[src/rtl/ast_width_downsizer_pkg.sv]
// Shared widths, derived empty widths, typedefs and state encoding for the
// Avalon-ST width converters.
package ast_conv_pkg;

   localparam int DATA_IN_W   = 128;
   localparam int DATA_OUT_W  = 64;
   localparam int CHANNEL_W   = 10;
   localparam int EMPTY_IN_W  = ($clog2(DATA_IN_W / 8) > 1) ? $clog2(DATA_IN_W / 8) : 1;
   localparam int EMPTY_OUT_W = ($clog2(DATA_OUT_W / 8) > 1) ? $clog2(DATA_OUT_W / 8) : 1;
   localparam int RATIO       = DATA_IN_W / DATA_OUT_W;
   localparam int IDX_W       = ($clog2(RATIO) > 1) ? $clog2(RATIO) : 1;

   localparam logic [IDX_W-1:0] MAX_IDX = IDX_W'(RATIO - 1);

   typedef logic [CHANNEL_W-1:0]   channel_t;
   typedef logic [EMPTY_IN_W-1:0]  empty_in_t;
   typedef logic [EMPTY_OUT_W-1:0] empty_out_t;

   typedef enum logic [0:0] {
      EMPTY = 1'b0,
      SEND  = 1'b1
   } state_t;

endpackage

[src/rtl/ast_width_downsizer_if.sv]
// Avalon-ST stream bundle used on both sides of the width converter.
interface ast_width_downsizer_if
   import ast_conv_pkg::*;
#(
   parameter int DATA_W  = DATA_OUT_W,
   parameter int EMPTY_W = EMPTY_OUT_W,
   parameter int CHAN_W  = CHANNEL_W
) ();

   // A beat transfers on a rising clock edge where valid and ready are both high;
   // ready latency is 0 and the source holds every field stable until it transfers.
   logic [DATA_W-1:0]  data;
   logic [EMPTY_W-1:0] empty;
   logic [CHAN_W-1:0]  channel;
   logic               startofpacket;
   logic               endofpacket;
   logic               valid;
   logic               ready;

   modport master (
      output data, empty, channel, startofpacket, endofpacket, valid,
      input  ready
   );

   modport slave (
      input  data, empty, channel, startofpacket, endofpacket, valid,
      output ready
   );

endinterface

[src/rtl/ast_width_downsizer_slicer.sv]
// Selects output beat idx (first symbol in MSBs) from the held wide word and
// derives the last beat index and trailing empty count of that word.
module ast_beat_slicer
   import ast_conv_pkg::*;
(
   input  logic [DATA_IN_W-1:0]  word,
   input  logic [IDX_W-1:0]      idx,
   input  logic                  eop,
   input  empty_in_t             empty,
   output logic [DATA_OUT_W-1:0] beat,
   output logic [IDX_W-1:0]      last_idx,
   output empty_out_t            last_empty
);

   logic [IDX_W-1:0] drop;

   always_comb begin
      beat = '0;
      for (int i = 0; i < RATIO; i++) begin
         if (idx == IDX_W'(i)) begin
            beat = word[DATA_IN_W-1-i*DATA_OUT_W -: DATA_OUT_W];
         end
      end
   end

   // Whole empty output beats at the tail of an eop word are never sent.
   assign drop       = IDX_W'(empty >> EMPTY_OUT_W);
   assign last_idx   = eop ? (MAX_IDX - drop) : MAX_IDX;
   assign last_empty = empty[EMPTY_OUT_W-1:0];

endmodule

[src/rtl/ast_width_downsizer.sv]
// Avalon-ST width down-converter: holds one wide word and replays it as RATIO
// narrow beats, reloading on the last beat so the output runs at full rate.
module ast_width_downsizer
   import ast_conv_pkg::*;
(
   input  logic                  clk_i,
   input  logic                  rst_n_i,
   ast_width_downsizer_if.slave  ast_in,
   ast_width_downsizer_if.master ast_out,
   output state_t                dbg_state
);

   state_t                 state;
   logic [IDX_W-1:0]       idx;
   logic [DATA_IN_W-1:0]   hold_data;
   empty_in_t              hold_empty;
   channel_t               hold_channel;
   logic                   hold_sop;
   logic                   hold_eop;

   logic [DATA_OUT_W-1:0]  beat;
   logic [IDX_W-1:0]       last_idx;
   empty_out_t             last_empty;
   logic                   sending;
   logic                   on_last;
   logic                   accept;

   ast_beat_slicer u_slicer (
      .word       (hold_data),
      .idx        (idx),
      .eop        (hold_eop),
      .empty      (hold_empty),
      .beat       (beat),
      .last_idx   (last_idx),
      .last_empty (last_empty)
   );

   assign sending = (state == SEND);
   assign on_last = sending && (idx == last_idx);

   // ready_i -> ready_o is the only combinational path through the block.
   assign ast_in.ready = (state == EMPTY) || (on_last && ast_out.ready);
   assign accept       = ast_in.valid && ast_in.ready;

   always_ff @(posedge clk_i or negedge rst_n_i) begin
      if (!rst_n_i) begin
         state        <= EMPTY;
         idx          <= '0;
         hold_data    <= '0;
         hold_empty   <= '0;
         hold_channel <= '0;
         hold_sop     <= 1'b0;
         hold_eop     <= 1'b0;
      end else begin
         if (accept) begin
            hold_data    <= ast_in.data;
            hold_empty   <= ast_in.empty;
            hold_channel <= ast_in.channel;
            hold_sop     <= ast_in.startofpacket;
            hold_eop     <= ast_in.endofpacket;
         end
         case (state)
            EMPTY: begin
               if (accept) begin
                  state <= SEND;
                  idx   <= '0;
               end
            end
            SEND: begin
               if (ast_out.ready) begin
                  if (idx != last_idx) begin
                     idx <= idx + 1'b1;
                  end else if (accept) begin
                     idx <= '0;
                  end else begin
                     state <= EMPTY;
                     idx   <= '0;
                  end
               end
            end
            default: begin
               state <= EMPTY;
               idx   <= '0;
            end
         endcase
      end
   end

   assign ast_out.valid         = sending;
   assign ast_out.data          = beat;
   assign ast_out.channel       = hold_channel;
   assign ast_out.startofpacket = sending && hold_sop && (idx == '0);
   assign ast_out.endofpacket   = on_last && hold_eop;
   assign ast_out.empty         = (on_last && hold_eop) ? last_empty : '0;

   assign dbg_state = state;

endmodule

[src/flat_wrapper.sv]
// flat-port wrapper written by rule: the top's interface ports become plain ports
module ast_width_downsizer_flat import ast_conv_pkg::*;
  (clk_i, rst_n_i, dbg_state, ast_in_data, ast_in_empty, ast_in_channel, ast_in_startofpacket, ast_in_endofpacket, ast_in_valid, ast_in_ready, ast_out_data, ast_out_empty, ast_out_channel, ast_out_startofpacket, ast_out_endofpacket, ast_out_valid, ast_out_ready);
  ast_width_downsizer_if #(.DATA_W(DATA_IN_W), .EMPTY_W(EMPTY_IN_W)) ast_in_i ();
  ast_width_downsizer_if #(.DATA_W(DATA_OUT_W), .EMPTY_W(EMPTY_OUT_W)) ast_out_i ();
  input  logic clk_i;
  input  logic rst_n_i;
  output state_t dbg_state;
  input wire logic [$bits(ast_in_i.data)-1:0] ast_in_data;
  input wire logic [$bits(ast_in_i.empty)-1:0] ast_in_empty;
  input wire logic [$bits(ast_in_i.channel)-1:0] ast_in_channel;
  input wire logic [$bits(ast_in_i.startofpacket)-1:0] ast_in_startofpacket;
  input wire logic [$bits(ast_in_i.endofpacket)-1:0] ast_in_endofpacket;
  input wire logic [$bits(ast_in_i.valid)-1:0] ast_in_valid;
  output wire logic [$bits(ast_in_i.ready)-1:0] ast_in_ready;
  output wire logic [$bits(ast_out_i.data)-1:0] ast_out_data;
  output wire logic [$bits(ast_out_i.empty)-1:0] ast_out_empty;
  output wire logic [$bits(ast_out_i.channel)-1:0] ast_out_channel;
  output wire logic [$bits(ast_out_i.startofpacket)-1:0] ast_out_startofpacket;
  output wire logic [$bits(ast_out_i.endofpacket)-1:0] ast_out_endofpacket;
  output wire logic [$bits(ast_out_i.valid)-1:0] ast_out_valid;
  input wire logic [$bits(ast_out_i.ready)-1:0] ast_out_ready;
  assign ast_in_i.data = ast_in_data;
  assign ast_in_i.empty = ast_in_empty;
  assign ast_in_i.channel = ast_in_channel;
  assign ast_in_i.startofpacket = ast_in_startofpacket;
  assign ast_in_i.endofpacket = ast_in_endofpacket;
  assign ast_in_i.valid = ast_in_valid;
  assign ast_in_ready = ast_in_i.ready;
  assign ast_out_data = ast_out_i.data;
  assign ast_out_empty = ast_out_i.empty;
  assign ast_out_channel = ast_out_i.channel;
  assign ast_out_startofpacket = ast_out_i.startofpacket;
  assign ast_out_endofpacket = ast_out_i.endofpacket;
  assign ast_out_valid = ast_out_i.valid;
  assign ast_out_i.ready = ast_out_ready;
  ast_width_downsizer u_core (.clk_i(clk_i), .rst_n_i(rst_n_i), .ast_in(ast_in_i), .ast_out(ast_out_i), .dbg_state(dbg_state));
endmodule
[config.mk]
export PLATFORM = asap7
export DESIGN_NAME = ast_width_downsizer_flat
export DESIGN_NICKNAME = d
export VERILOG_FILES = /design/src/rtl/ast_width_downsizer_pkg.sv /design/src/rtl/ast_width_downsizer_if.sv /design/src/rtl/ast_width_downsizer_slicer.sv /design/src/rtl/ast_width_downsizer.sv /design/src/flat_wrapper.sv
export SDC_FILE = /design/constraint.sdc
export NUM_CORES = 1
export LEC_CHECK = 0
export BUFFER_PORTS_ARGS = -buffer_cell BUFx2_ASAP7_75t_R
export CAP_MARGIN = 25
export CORE_ASPECT_RATIO = 1.4
export CORE_UTILIZATION = 58
export CORNER = BC
export DETAILED_ROUTE_END_ITERATION = 7
export MAX_ROUTING_LAYER = M5
export PLACE_DENSITY = 0.86
export SYNTH_ARGS = -nofsm -noshare
export SYNTH_HDL_FRONTEND = slang
export SYNTH_SLANG_ARGS = --single-unit
[constraint.sdc]
# times in ps, capacitances in fF
create_clock -name clk_i -period 380 [get_ports clk_i]
set_input_delay 76 -clock clk_i [delete_from_list [all_inputs] [get_ports clk_i]]
set_output_delay 76 -clock clk_i [all_outputs]
set_load 10 [all_outputs]
==> run_summary.xml, run 1 <==
<?xml version="1.0" encoding="UTF-8"?>
<metrics>
  <group name="sta">
    <metric name="setup_viol_count_final" unit="">0</metric>
    <metric name="clock-skew-final" unit="ps">2.942</metric>
    <metric name="slew_violations" unit="">0</metric>
    <metric name="finalCriticalPeriod" unit="ps">364.5</metric>
    <metric name="worst_pin_slew" unit="ps">255.9</metric>
    <metric name="final-hold-violation-count" unit="">0</metric>
    <metric name="tns" unit="ps">0</metric>
    <metric name="fmaxAchievable" unit="MHz">2743</metric>
    <metric name="rsz_0062_raised_after_global_routing" unit="">no</metric>
    <metric name="max-slew-margin-rel" unit="">0.2002</metric>
    <metric name="finalCritPeriodShare" unit="">0.9592</metric>
  </group>
  <group name="clock_network">
    <metric name="htreeDepth" unit="">4</metric>
    <metric name="max-clock-path-buffers" unit="">2</metric>
    <metric name="postCtsResizedCells" unit="">0</metric>
    <metric name="postCtsSetupBuffers" unit="">0</metric>
    <metric name="tritoncts_clock_tree" unit="">built</metric>
    <metric name="worstSkewPairLatency" unit="ps">60</metric>
    <metric name="cts_made_buffers" unit="">17</metric>
    <metric name="ctsHoldBuffers" unit="">0</metric>
    <metric name="cts.sinks" unit="">146</metric>
    <metric name="clk_transition_reported_paths" unit="ps">12</metric>
    <metric name="root_buffer" unit="">BUFx4_ASAP7_75t_R</metric>
  </group>
  <group name="power">
    <metric name="clockPowerShare" unit="">0.142</metric>
    <metric name="netSwitchingPower" unit="mW">1.890</metric>
    <metric name="switching_share" unit="">0.4645</metric>
    <metric name="p_comb_frac" unit="">0.579</metric>
    <metric name="internal_dissipation" unit="mW">2.178</metric>
    <metric name="vdd_drop_max" unit="mV">7.943</metric>
    <metric name="p_leak" unit="nW">62.31</metric>
    <metric name="seq_power_share" unit="">0.279</metric>
    <metric name="cellPowerDensity" unit="nW/µm²">30140</metric>
    <metric name="design_power" unit="mW">4.068</metric>
  </group>
  <group name="setup_path">
    <metric name="worst_reg2reg_path_endpoint" unit="">u_core.hold_data[119]$_DFFE_PN0P_</metric>
    <metric name="crit_type" unit="">flop to output port</metric>
    <metric name="reg2regPathDepth" unit="">5</metric>
    <metric name="crit_arrival" unit="ps">289</metric>
    <metric name="timing.reg2reg.setup_slack" unit="ps">111</metric>
    <metric name="cp.required" unit="ps">304</metric>
    <metric name="rr_startpoint" unit="">u_core.idx$_DFFE_PN0P_</metric>
    <metric name="crit_path_start_kind" unit="">flop</metric>
    <metric name="critical_path.endpoint_type" unit="">output port</metric>
    <metric name="crit_fanout" unit="">60</metric>
  </group>
  <group name="placed_design">
    <metric name="dp_cells" unit="">1230</metric>
    <metric name="total_placed_instance_area" unit="µm²">129.4</metric>
    <metric name="place.detailed.hpwl" unit="mm">1.675</metric>
    <metric name="io_buffer_count" unit="">229</metric>
    <metric name="gp_routability_congestion" unit="">0.6217</metric>
  </group>
  <group name="grt">
    <metric name="global_route_wire_length_before_repair" unit="mm">3.726</metric>
    <metric name="grt_pass1_vias" unit="">7798</metric>
    <metric name="grt_start_max_net_pins" unit="">108</metric>
    <metric name="grt_overflow_total" unit="">0</metric>
    <metric name="grt_util_all_layers" unit="">0.1559</metric>
  </group>
  <group name="min_path">
    <metric name="hold_class" unit="">primary input to async pin</metric>
  </group>
  <group name="detailed_routing">
    <metric name="dr_iter_0_viols" unit="">266</metric>
    <metric name="routed_wire_length_per_instance" unit="µm">1.861</metric>
    <metric name="drcViolationCount" unit="">0</metric>
    <metric name="routed_wl" unit="mm">2.347</metric>
    <metric name="dr.pass1.iters" unit="">4</metric>
    <metric name="route.detailed.vias_per_inst" unit="">6.448</metric>
    <metric name="num_vias" unit="">8131</metric>
    <metric name="ant_nets" unit="">0</metric>
  </group>
  <group name="synth">
    <metric name="ys_seq_elements" unit="">146</metric>
    <metric name="syn-instance-count" unit="">789</metric>
    <metric name="synthesis.area" unit="µm²">106.7</metric>
    <metric name="yosys_warnings" unit="">1</metric>
    <metric name="synth.lib_cells_used.distinct" unit="">19</metric>
    <metric name="ys_seq_area_frac" unit="">0.5186</metric>
    <metric name="syn_avg_cell_area" unit="µm²">0.1353</metric>
  </group>
  <group name="floorplanning">
    <metric name="die_height" unit="µm">18.05</metric>
    <metric name="die_x" unit="µm">13.46</metric>
    <metric name="total_die_area" unit="µm²">243.0</metric>
    <metric name="effective_utilization_at_floorplan" unit="">0.5880</metric>
    <metric name="ioPinCount" unit="">230</metric>
    <metric name="floorplan.rows" unit="">59</metric>
    <metric name="core_region_area" unit="µm²">181.5</metric>
  </group>
  <group name="layout">
    <metric name="synthesis_to_layout_area_growth" unit="%">26.45</metric>
    <metric name="stdcell_count" unit="">1261</metric>
    <metric name="antenna_cells_inserted" unit="">0</metric>
    <metric name="nets" unit="">1280</metric>
    <metric name="drive_gt1_frac" unit="">0.3167</metric>
    <metric name="finalInstanceArea" unit="µm²">135.0</metric>
  </group>
  <group name="run">
    <metric name="cap_viol_max_count" unit="">0</metric>
  </group>
  <group name="outcome">
    <metric name="outcome" unit="">finished, final reports clean</metric>
  </group>
</metrics>
[sequential cells by signal, indices dropped and copies added, names as in the netlist]
| register | flops |
|---|---|
| u_core.hold_eop | 1 |
| u_core.hold_empty | 4 |
| u_core.ast_out.valid | 1 |
| u_core.ast_out.channel | 10 |
| u_core.idx | 1 |
| u_core.hold_data | 128 |
| u_core.hold_sop | 1 |
[power by group through the flow]
stage | logic (mW) | registers, mW | clock network [mW]
6_report | 2.36 | 1.13 | 0.578
5_1_grt | 2.43 | 1.15 | 0.598
4_1_cts | 2.35 | 1.14 | 0.581
3_5_place_dp | 2.34 | 1.15 | 0
3_3_place_gp | 2.33 | 1.14 | 0
2_1_floorplan | 2.01 | 1.11 | 0
[layer usage]
metal / up-vias / GRT usage / wire length (µm) / part of all wire
M1: 3067 / - / - / -
M2: 4253 / 0.2485 / 716 / 0.31
M3: 629 / 0.2360 / 1148 / 0.49
M4: 182 / 0.04525 / 289 / 0.12
M5: 0 / 0.06237 / 192 / 0.082
M6: 0 / - / 0 / 0
M7: - / - / 0 / 0
[placed cells by master (no fill, tap or decap), types with 8 or more instances in the layout]
cell type	instances
INVx1_ASAP7_75t_R	147
NAND2x1_ASAP7_75t_R	65
AO21x2_ASAP7_75t_R	20
AND3x1_ASAP7_75t_R	144
BUFx3_ASAP7_75t_R	8
BUFx2_ASAP7_75t_R	228
AO21x1_ASAP7_75t_R	124
DFFASRHQNx1_ASAP7_75t_R	146
OA21x2_ASAP7_75t_R	66
BUFx10_ASAP7_75t_R	16
TIEHIx1_ASAP7_75t_R	146
[per-stage QoR]
stage                       util  hold WS (ps)  setup slack [ps]
after floorplan                -         46.18             152.5
after CTS                 0.7417         27.60             40.30
after global placement    0.7129         47.30             109.6
after global routing      0.7435         15.24             5.329
final                     0.7435         16.49             15.49
after detailed placement  0.7129         47.40             107.2
[worst max-delay path, stage by stage, from the launching register on]
cell and delay [ps]:
DFFASRHQNx1_ASAP7_75t_R 84, BUFx24_ASAP7_75t_R 41, NAND2x1_ASAP7_75t_R 26, OA21x2_ASAP7_75t_R 18, BUFx2_ASAP7_75t_R 26
[cell usage after synthesis, drive strengths merged]
cell         n  area [µm²]
INV        147       6.430
DFFASRHQN  146       55.35
AND3       144       12.60
AO21       144       12.89
NAND2       66       5.832
OA21        66       6.736
BUF         63       5.526
NOR2         5      0.4374
OR3          3      0.2624
AO31         1      0.2333
OA211        1      0.1166
OAI21        1      0.1166
TIEHI        1     0.04374
XNOR2        1      0.1604
[worst max-delay path by stage]
stage,slack (ps),start,endpoint,depth (start not counted)
2_1_floorplan,153,u_core.idx$_DFFE_PN0P_,ast_out_data[19],5
3_3_place_gp,110,u_core.idx$_DFFE_PN0P_,ast_out_data[37],4
3_5_place_dp,107,u_core.idx$_DFFE_PN0P_,ast_out_data[37],4
4_1_cts,40,u_core.idx$_DFFE_PN0P_,ast_out_data[37],4
5_1_grt,5,u_core.idx$_DFFE_PN0P_,ast_out_data[28],4
6_report,15,u_core.idx$_DFFE_PN0P_,ast_out_data[28],4
[kinds of logic (layout without fill, tap and decap cells)]
group | Yosys count | in the layout | share of synthesized area
and+or+nand+nor | 218 | 218 | 0.1792
other | 1 | 146 | 0.0004098
AOI/OAI and AO/OA | 213 | 213 | 0.1883
xor gates and xnor gates | 1 | 1 | 0.001503
buffers and inverters | 210 | 419 | 0.1120
DFF | 146 | 146 | 0.5186
[layout make-up]
cell class,count,area (µm²)
sequential,146,55.35
fill,944,46.55
multi-input combinational,432,39.38
timing repair buffer,242,18.74
inverter,147,6.430
tie,146,6.386
clock buffer,24,4.724
tap,118,3.441
clock inverter,6,0.5103
No activity file was read; power rests on OpenSTA's default activity.
==> run 2, diff against run 1 <==
- SLEW_MARGIN: default -> 20
- clock period: 380 -> 465 ps (I/O delays scaled with it)
==> run_summary.xml, run 2 (synthesis results as in run 1) <==
<?xml version="1.0" encoding="UTF-8"?>
<metrics>
  <group name="power">
    <metric name="p_leak" unit="nW">61.38</metric>
    <metric name="vdd_drop_max" unit="mV">7.568</metric>
    <metric name="design_power" unit="mW">3.287</metric>
    <metric name="cellPowerDensity" unit="nW/µm²">24500</metric>
  </group>
  <group name="grt">
    <metric name="grt_peak_use_layer" unit="">M2</metric>
    <metric name="grt_util_m3" unit="">0.2391</metric>
    <metric name="grt_start_max_net_pins" unit="">146</metric>
    <metric name="grt_pass1_vias" unit="">7803</metric>
    <metric name="grt_overflow_total" unit="">0</metric>
    <metric name="m2_usage" unit="">0.2479</metric>
    <metric name="globalRoutem4Util" unit="">0.04558</metric>
    <metric name="global_route_wire_length_before_repair" unit="mm">3.743</metric>
    <metric name="grt_util_all_layers" unit="">0.1564</metric>
  </group>
  <group name="layout">
    <metric name="drive_gt1_frac" unit="">0.3167</metric>
    <metric name="multiInputGateArea" unit="µm²">39.38</metric>
    <metric name="final.fill_count" unit="">972</metric>
    <metric name="largest-register" unit="">u_core.hold_data</metric>
    <metric name="largest_register_ff_count" unit="">128</metric>
    <metric name="antenna_cells_inserted" unit="">0</metric>
    <metric name="nets" unit="">1278</metric>
    <metric name="final_common_cell" unit="">BUFx2_ASAP7_75t_R</metric>
    <metric name="most-common-layout-cells" unit="">BUFx2_ASAP7_75t_R (230), INVx1_ASAP7_75t_R (147), DFFASRHQNx1_ASAP7_75t_R (146), TIEHIx1_ASAP7_75t_R (146), AND3x1_ASAP7_75t_R (144)</metric>
    <metric name="seq_area" unit="µm²">55.35</metric>
    <metric name="synthesis_to_layout_area_growth" unit="%">25.72</metric>
  </group>
  <group name="setup_path">
    <metric name="crit_path_start_kind" unit="">flop</metric>
    <metric name="crit_fanout" unit="">59</metric>
    <metric name="cpMaxStageDelayCell" unit="">DFFASRHQNx1_ASAP7_75t_R</metric>
    <metric name="crit_chain" unit="">BUFx6f &gt; NAND2x1 &gt; OA21x2 &gt; BUFx2</metric>
    <metric name="crit_type" unit="">flop to output port</metric>
    <metric name="cp.required" unit="ps">372</metric>
    <metric name="crit_arrival" unit="ps">293</metric>
    <metric name="critical_path.endpoint_type" unit="">output port</metric>
    <metric name="timing.reg2reg.setup_slack" unit="ps">149</metric>
    <metric name="worst_reg2reg_path_endpoint" unit="">u_core.hold_data[105]$_DFFE_PN0P_</metric>
    <metric name="crit_path_max_incr_delay" unit="ps">84</metric>
    <metric name="rr_startpoint" unit="">u_core.idx$_DFFE_PN0P_</metric>
    <metric name="reg2regPathDepth" unit="">6</metric>
  </group>
  <group name="sta">
    <metric name="tns" unit="ps">0</metric>
    <metric name="slew_violations" unit="">0</metric>
    <metric name="finalCriticalPeriod" unit="ps">385.7</metric>
    <metric name="rsz_0062_raised_after_global_routing" unit="">no</metric>
    <metric name="worst_pin_slew" unit="ps">210.9</metric>
    <metric name="final-hold-violation-count" unit="">0</metric>
    <metric name="hold_ws" unit="ps">36.51</metric>
    <metric name="post-route-worst-setup-slack" unit="ps">79.29</metric>
    <metric name="fmaxAchievable" unit="MHz">2593</metric>
    <metric name="finalCritPeriodShare" unit="">0.8295</metric>
    <metric name="setup_viol_count_final" unit="">0</metric>
    <metric name="clock-skew-final" unit="ps">3.511</metric>
    <metric name="max-slew-margin-rel" unit="">0.3411</metric>
  </group>
  <group name="detailed_routing">
    <metric name="ant_nets" unit="">0</metric>
    <metric name="dr.pass1.iters" unit="">4</metric>
    <metric name="routed_wl" unit="mm">2.345</metric>
    <metric name="drcViolationCount" unit="">0</metric>
    <metric name="route.detailed.vias_per_inst" unit="">6.497</metric>
    <metric name="num_vias" unit="">8193</metric>
    <metric name="routed_wire_length_per_instance" unit="µm">1.860</metric>
    <metric name="dr_iter_0_viols" unit="">257</metric>
  </group>
  <group name="placed_design">
    <metric name="io_buffer_count" unit="">229</metric>
    <metric name="place.detailed.hpwl" unit="mm">1.653</metric>
    <metric name="gp_routability_congestion" unit="">0.6087</metric>
    <metric name="place_ws" unit="ps">168.1</metric>
  </group>
  <group name="floorplanning">
    <metric name="total_die_area" unit="µm²">243.0</metric>
    <metric name="ioPinCount" unit="">230</metric>
    <metric name="die_x" unit="µm">13.46</metric>
    <metric name="floorplan.rows" unit="">59</metric>
    <metric name="core_region_area" unit="µm²">181.5</metric>
    <metric name="die_height" unit="µm">18.05</metric>
    <metric name="effective_utilization_at_floorplan" unit="">0.5880</metric>
  </group>
  <group name="run">
    <metric name="cap_viol_max_count" unit="">0</metric>
  </group>
  <group name="clock_network">
    <metric name="htreeDepth" unit="">4</metric>
    <metric name="max-clock-path-buffers" unit="">2</metric>
    <metric name="worstSkewPairLatency" unit="ps">62</metric>
    <metric name="tritoncts_clock_tree" unit="">built</metric>
    <metric name="cts.sinks" unit="">146</metric>
    <metric name="ctsHoldBuffers" unit="">0</metric>
    <metric name="cts_made_buffers" unit="">17</metric>
    <metric name="postCtsResizedCells" unit="">0</metric>
    <metric name="postCtsSetupBuffers" unit="">0</metric>
    <metric name="root_buffer" unit="">BUFx4_ASAP7_75t_R</metric>
    <metric name="clk_transition_reported_paths" unit="ps">15</metric>
  </group>
  <group name="min_path">
    <metric name="hold_class" unit="">primary input to async pin</metric>
  </group>
  <group name="outcome">
    <metric name="outcome" unit="">finished, final reports clean</metric>
  </group>
</metrics>
==> run 2: cell count changes in the layout (fill, tap and decap cells not counted), sizes merged <==
cell and change:
BUF -5, INV +5
==> run 2: worst max path at each step <==
stage                           start                to  slack [ps]  depth (start not counted)
2_1_floorplan           ast_out_ready      ast_in_ready         219                          3
3_3_place_gp   u_core.idx$_DFFE_PN0P_  ast_out_data[29]         172                          4
3_5_place_dp   u_core.idx$_DFFE_PN0P_  ast_out_data[28]         168                          4
4_1_cts        u_core.idx$_DFFE_PN0P_  ast_out_data[28]         102                          4
5_1_grt        u_core.idx$_DFFE_PN0P_  ast_out_data[25]          74                          4
6_report       u_core.idx$_DFFE_PN0P_  ast_out_data[28]          79                          4
==> run 2: area by class of cell <==
class	instances	area share
flip-flops and latches	146	0.4125
multi-input cells	432	0.2935
repair buffers	240	0.1375
inverters	147	0.04792
tie cells	146	0.04759
clock buffers	21	0.02847
well taps	118	0.02564
clock inverters	11	0.006954
==> run 2: metal layers <==
| layer | vias to the layer above | wire length [µm] |
|---|---|---|
| M6 | 0 | 0 |
| M1 | 3065 | - |
| M7 | - | 0 |
| M4 | 166 | 260 |
| M2 | 4339 | 727 |
| M5 | 0 | 189 |
| M3 | 623 | 1168 |
==> run 2: worst max-delay path: cells and delay by family (launching register included) <==
| kind | cells | cell delay (ps) |
|---|---|---|
| compound gates | 1 | 19 |
| buf+inv | 2 | 64 |
| flops | 1 | 84 |
| simple gates | 1 | 28 |
==> run 2: power breakdown <==
part | switching, mW | internal, mW | leakage, nW | total, mW
clock network | 0.195 | 0.239 | 4.25 | 0.434
logic | 1.23 | 0.698 | 40.4 | 1.93
registers | 0.132 | 0.792 | 16.7 | 0.924
total | 1.56 | 1.73 | 61.4 | 3.29
==> run 2: metrics by stage <==
stage	util	std cells	area [µm²]
2_1_floorplan	-	934	113.1
3_3_place_gp	0.7095	1227	128.8
3_5_place_dp	0.7113	1228	129.1
4_1_cts	0.7375	1260	133.9
5_1_grt	0.7393	1261	134.2
6_report	0.7393	1261	134.2
==> run 3, diff against run 2 <==
- CORE_UTILIZATION: 58 -> 54
- PLACE_DENSITY: 0.86 -> 0.81
- clock period: 465 -> 400 ps (I/O delays scaled with it)
==> run_summary.xml, run 3 (synthesis results as in run 1) <==
<?xml version="1.0" encoding="UTF-8"?>
<metrics>
  <group name="outcome">
    <metric name="outcome" unit="">finished, final reports clean</metric>
  </group>
  <group name="sta">
    <metric name="slew_violations" unit="">0</metric>
    <metric name="final-hold-violation-count" unit="">0</metric>
    <metric name="hold_ws" unit="ps">22.12</metric>
    <metric name="clock-skew-final" unit="ps">3.503</metric>
    <metric name="fmaxAchievable" unit="MHz">2715</metric>
    <metric name="post-route-worst-setup-slack" unit="ps">31.64</metric>
    <metric name="worst_pin_slew" unit="ps">235.2</metric>
    <metric name="finalCriticalPeriod" unit="ps">368.4</metric>
    <metric name="finalCritPeriodShare" unit="">0.9209</metric>
    <metric name="setup_viol_count_final" unit="">0</metric>
    <metric name="max-slew-margin-rel" unit="">0.2649</metric>
    <metric name="tns" unit="ps">0</metric>
    <metric name="rsz_0062_raised_after_global_routing" unit="">no</metric>
  </group>
  <group name="layout">
    <metric name="largest-register" unit="">u_core.hold_data</metric>
    <metric name="antenna_cells_inserted" unit="">0</metric>
    <metric name="nets" unit="">1280</metric>
    <metric name="most-common-layout-cells" unit="">BUFx2_ASAP7_75t_R (232), INVx1_ASAP7_75t_R (147), DFFASRHQNx1_ASAP7_75t_R (146), TIEHIx1_ASAP7_75t_R (146), AND3x1_ASAP7_75t_R (144)</metric>
    <metric name="final_common_cell" unit="">BUFx2_ASAP7_75t_R</metric>
    <metric name="synthesis_to_layout_area_growth" unit="%">26.69</metric>
    <metric name="drive_gt1_frac" unit="">0.3173</metric>
    <metric name="largest_register_ff_count" unit="">128</metric>
    <metric name="final.fill_count" unit="">1084</metric>
  </group>
  <group name="detailed_routing">
    <metric name="num_vias" unit="">8002</metric>
    <metric name="wl_m3" unit="mm">1.134</metric>
    <metric name="routed_wl" unit="mm">2.351</metric>
    <metric name="ant_nets" unit="">0</metric>
    <metric name="route.detailed.vias_per_inst" unit="">6.321</metric>
    <metric name="dr_iter_0_viols" unit="">204</metric>
    <metric name="m4_length" unit="µm">256</metric>
    <metric name="m2Wirelength" unit="µm">756</metric>
    <metric name="dr.pass1.iters" unit="">4</metric>
    <metric name="routed_wire_length_per_instance" unit="µm">1.857</metric>
    <metric name="highest_layer" unit="">M5</metric>
    <metric name="drcViolationCount" unit="">0</metric>
  </group>
  <group name="clock_network">
    <metric name="htreeDepth" unit="">4</metric>
    <metric name="ctsHoldBuffers" unit="">0</metric>
    <metric name="cts.sinks" unit="">146</metric>
    <metric name="cts_made_buffers" unit="">17</metric>
    <metric name="max-clock-path-buffers" unit="">2</metric>
    <metric name="worstSkewPairLatency" unit="ps">61</metric>
    <metric name="root_buffer" unit="">BUFx4_ASAP7_75t_R</metric>
    <metric name="clk_transition_reported_paths" unit="ps">11</metric>
    <metric name="postCtsSetupBuffers" unit="">0</metric>
    <metric name="tritoncts_clock_tree" unit="">built</metric>
    <metric name="postCtsResizedCells" unit="">0</metric>
  </group>
  <group name="setup_path">
    <metric name="critical_path.endpoint_type" unit="">output port</metric>
    <metric name="cpMaxStageDelayCell" unit="">DFFASRHQNx1_ASAP7_75t_R</metric>
    <metric name="crit_path_max_incr_delay" unit="ps">59</metric>
    <metric name="crit_type" unit="">flop to output port</metric>
    <metric name="cp.required" unit="ps">320</metric>
    <metric name="crit_path_start_kind" unit="">flop</metric>
    <metric name="rr_startpoint" unit="">u_core.idx$_DFFE_PN0P_</metric>
    <metric name="crit_arrival" unit="ps">288</metric>
    <metric name="crit_start" unit="">u_core.idx$_DFFE_PN0P_</metric>
    <metric name="crit_chain" unit="">BUFx3 &gt; NAND2x1 &gt; OA21x2 &gt; BUFx2</metric>
    <metric name="crit_fanout" unit="">62</metric>
  </group>
  <group name="placed_design">
    <metric name="io_buffer_count" unit="">229</metric>
    <metric name="place_ws" unit="ps">119.2</metric>
    <metric name="gp_routability_congestion" unit="">0.6223</metric>
    <metric name="place.detailed.hpwl" unit="mm">1.649</metric>
  </group>
  <group name="min_path">
    <metric name="hold_class" unit="">primary input to async pin</metric>
  </group>
  <group name="power">
    <metric name="cellPowerDensity" unit="nW/µm²">28720</metric>
    <metric name="vdd_drop_max" unit="mV">10.04</metric>
    <metric name="p_leak" unit="nW">62.38</metric>
    <metric name="design_power" unit="mW">3.883</metric>
  </group>
  <group name="floorplanning">
    <metric name="floorplan.rows" unit="">61</metric>
    <metric name="die_height" unit="µm">18.63</metric>
    <metric name="effective_utilization_at_floorplan" unit="">0.5479</metric>
    <metric name="ioPinCount" unit="">230</metric>
    <metric name="total_die_area" unit="µm²">258.6</metric>
    <metric name="core_region_area" unit="µm²">194.8</metric>
    <metric name="die_x" unit="µm">13.88</metric>
  </group>
  <group name="run">
    <metric name="cap_viol_max_count" unit="">0</metric>
  </group>
  <group name="grt">
    <metric name="global_route_wire_length_before_repair" unit="mm">3.686</metric>
    <metric name="grt_overflow_total" unit="">0</metric>
    <metric name="grt_util_all_layers" unit="">0.1450</metric>
    <metric name="grt_pass1_vias" unit="">7691</metric>
    <metric name="grt_start_max_net_pins" unit="">106</metric>
  </group>
</metrics>
-- run 3: per-layer routing --
metal,track usage,up-vias
M1,-,3068
M2,0.2250,4204
M3,0.2179,556
M4,0.04573,174
M5,0.06224,0
M6,-,0
M7,-,-
-- run 3: area by class of cell --
| class | instances | area, µm² | area share |
|---|---|---|---|
| clock buffer | 30 | 5.424 | 0.04011 |
| clock inverter | 1 | 0.07290 | 0.0005391 |
| inverter | 147 | 6.430 | 0.04755 |
| multi-input combinational | 432 | 39.38 | 0.2912 |
| sequential | 146 | 55.35 | 0.4093 |
| tap | 122 | 3.558 | 0.02631 |
| tie | 146 | 6.386 | 0.04723 |
| timing repair buffer | 242 | 18.62 | 0.1377 |
-- run 3: worst paths after layout --
path | slack, ps | depth (start not counted) | end
max | 32 | 4 | ast_out_data[29]
min | 22 | 1 | u_core.hold_data[31]$_DFFE_PN0P_
max reg2reg | 134 | 5 | u_core.hold_data[90]$_DFFE_PN0P_
min reg2reg | 48 | 2 | u_core.hold_data[59]$_DFFE_PN0P_
max in group asynchronous | 282 | 3 | u_core.hold_data[1]$_DFFE_PN0P_
min in group clk_i | 32 | 2 | u_core.hold_data[105]$_DFFE_PN0P_
-- run 3: critical path, delay by kind of cell, from the launching register on --
| kind | cells | cell delay [ps] |
|---|---|---|
| flops | 1 | 59 |
| compound gates | 1 | 19 |
| simple gates | 1 | 33 |
| buf+inv | 2 | 74 |
-- run 3: per-stage QoR --
| step | std cells | area, µm² | utilization |
|---|---|---|---|
| after CTS | 1264 | 134.6 | 0.6909 |
| after floorplan | 934 | 113.1 | - |
| after detailed placement | 1233 | 129.1 | 0.6627 |
| after global placement | 1233 | 129.1 | 0.6627 |
| final | 1266 | 135.2 | 0.6942 |
| after global routing | 1266 | 135.2 | 0.6942 |
-- run 3: report_power, final --
group          leakage, nW  total, mW  switching (mW)  internal (mW)
logic                 40.6       2.25            1.43          0.812
clock network         5.07      0.570           0.200          0.370
registers             16.7       1.07           0.147          0.921
total                 62.4       3.88            1.78           2.10
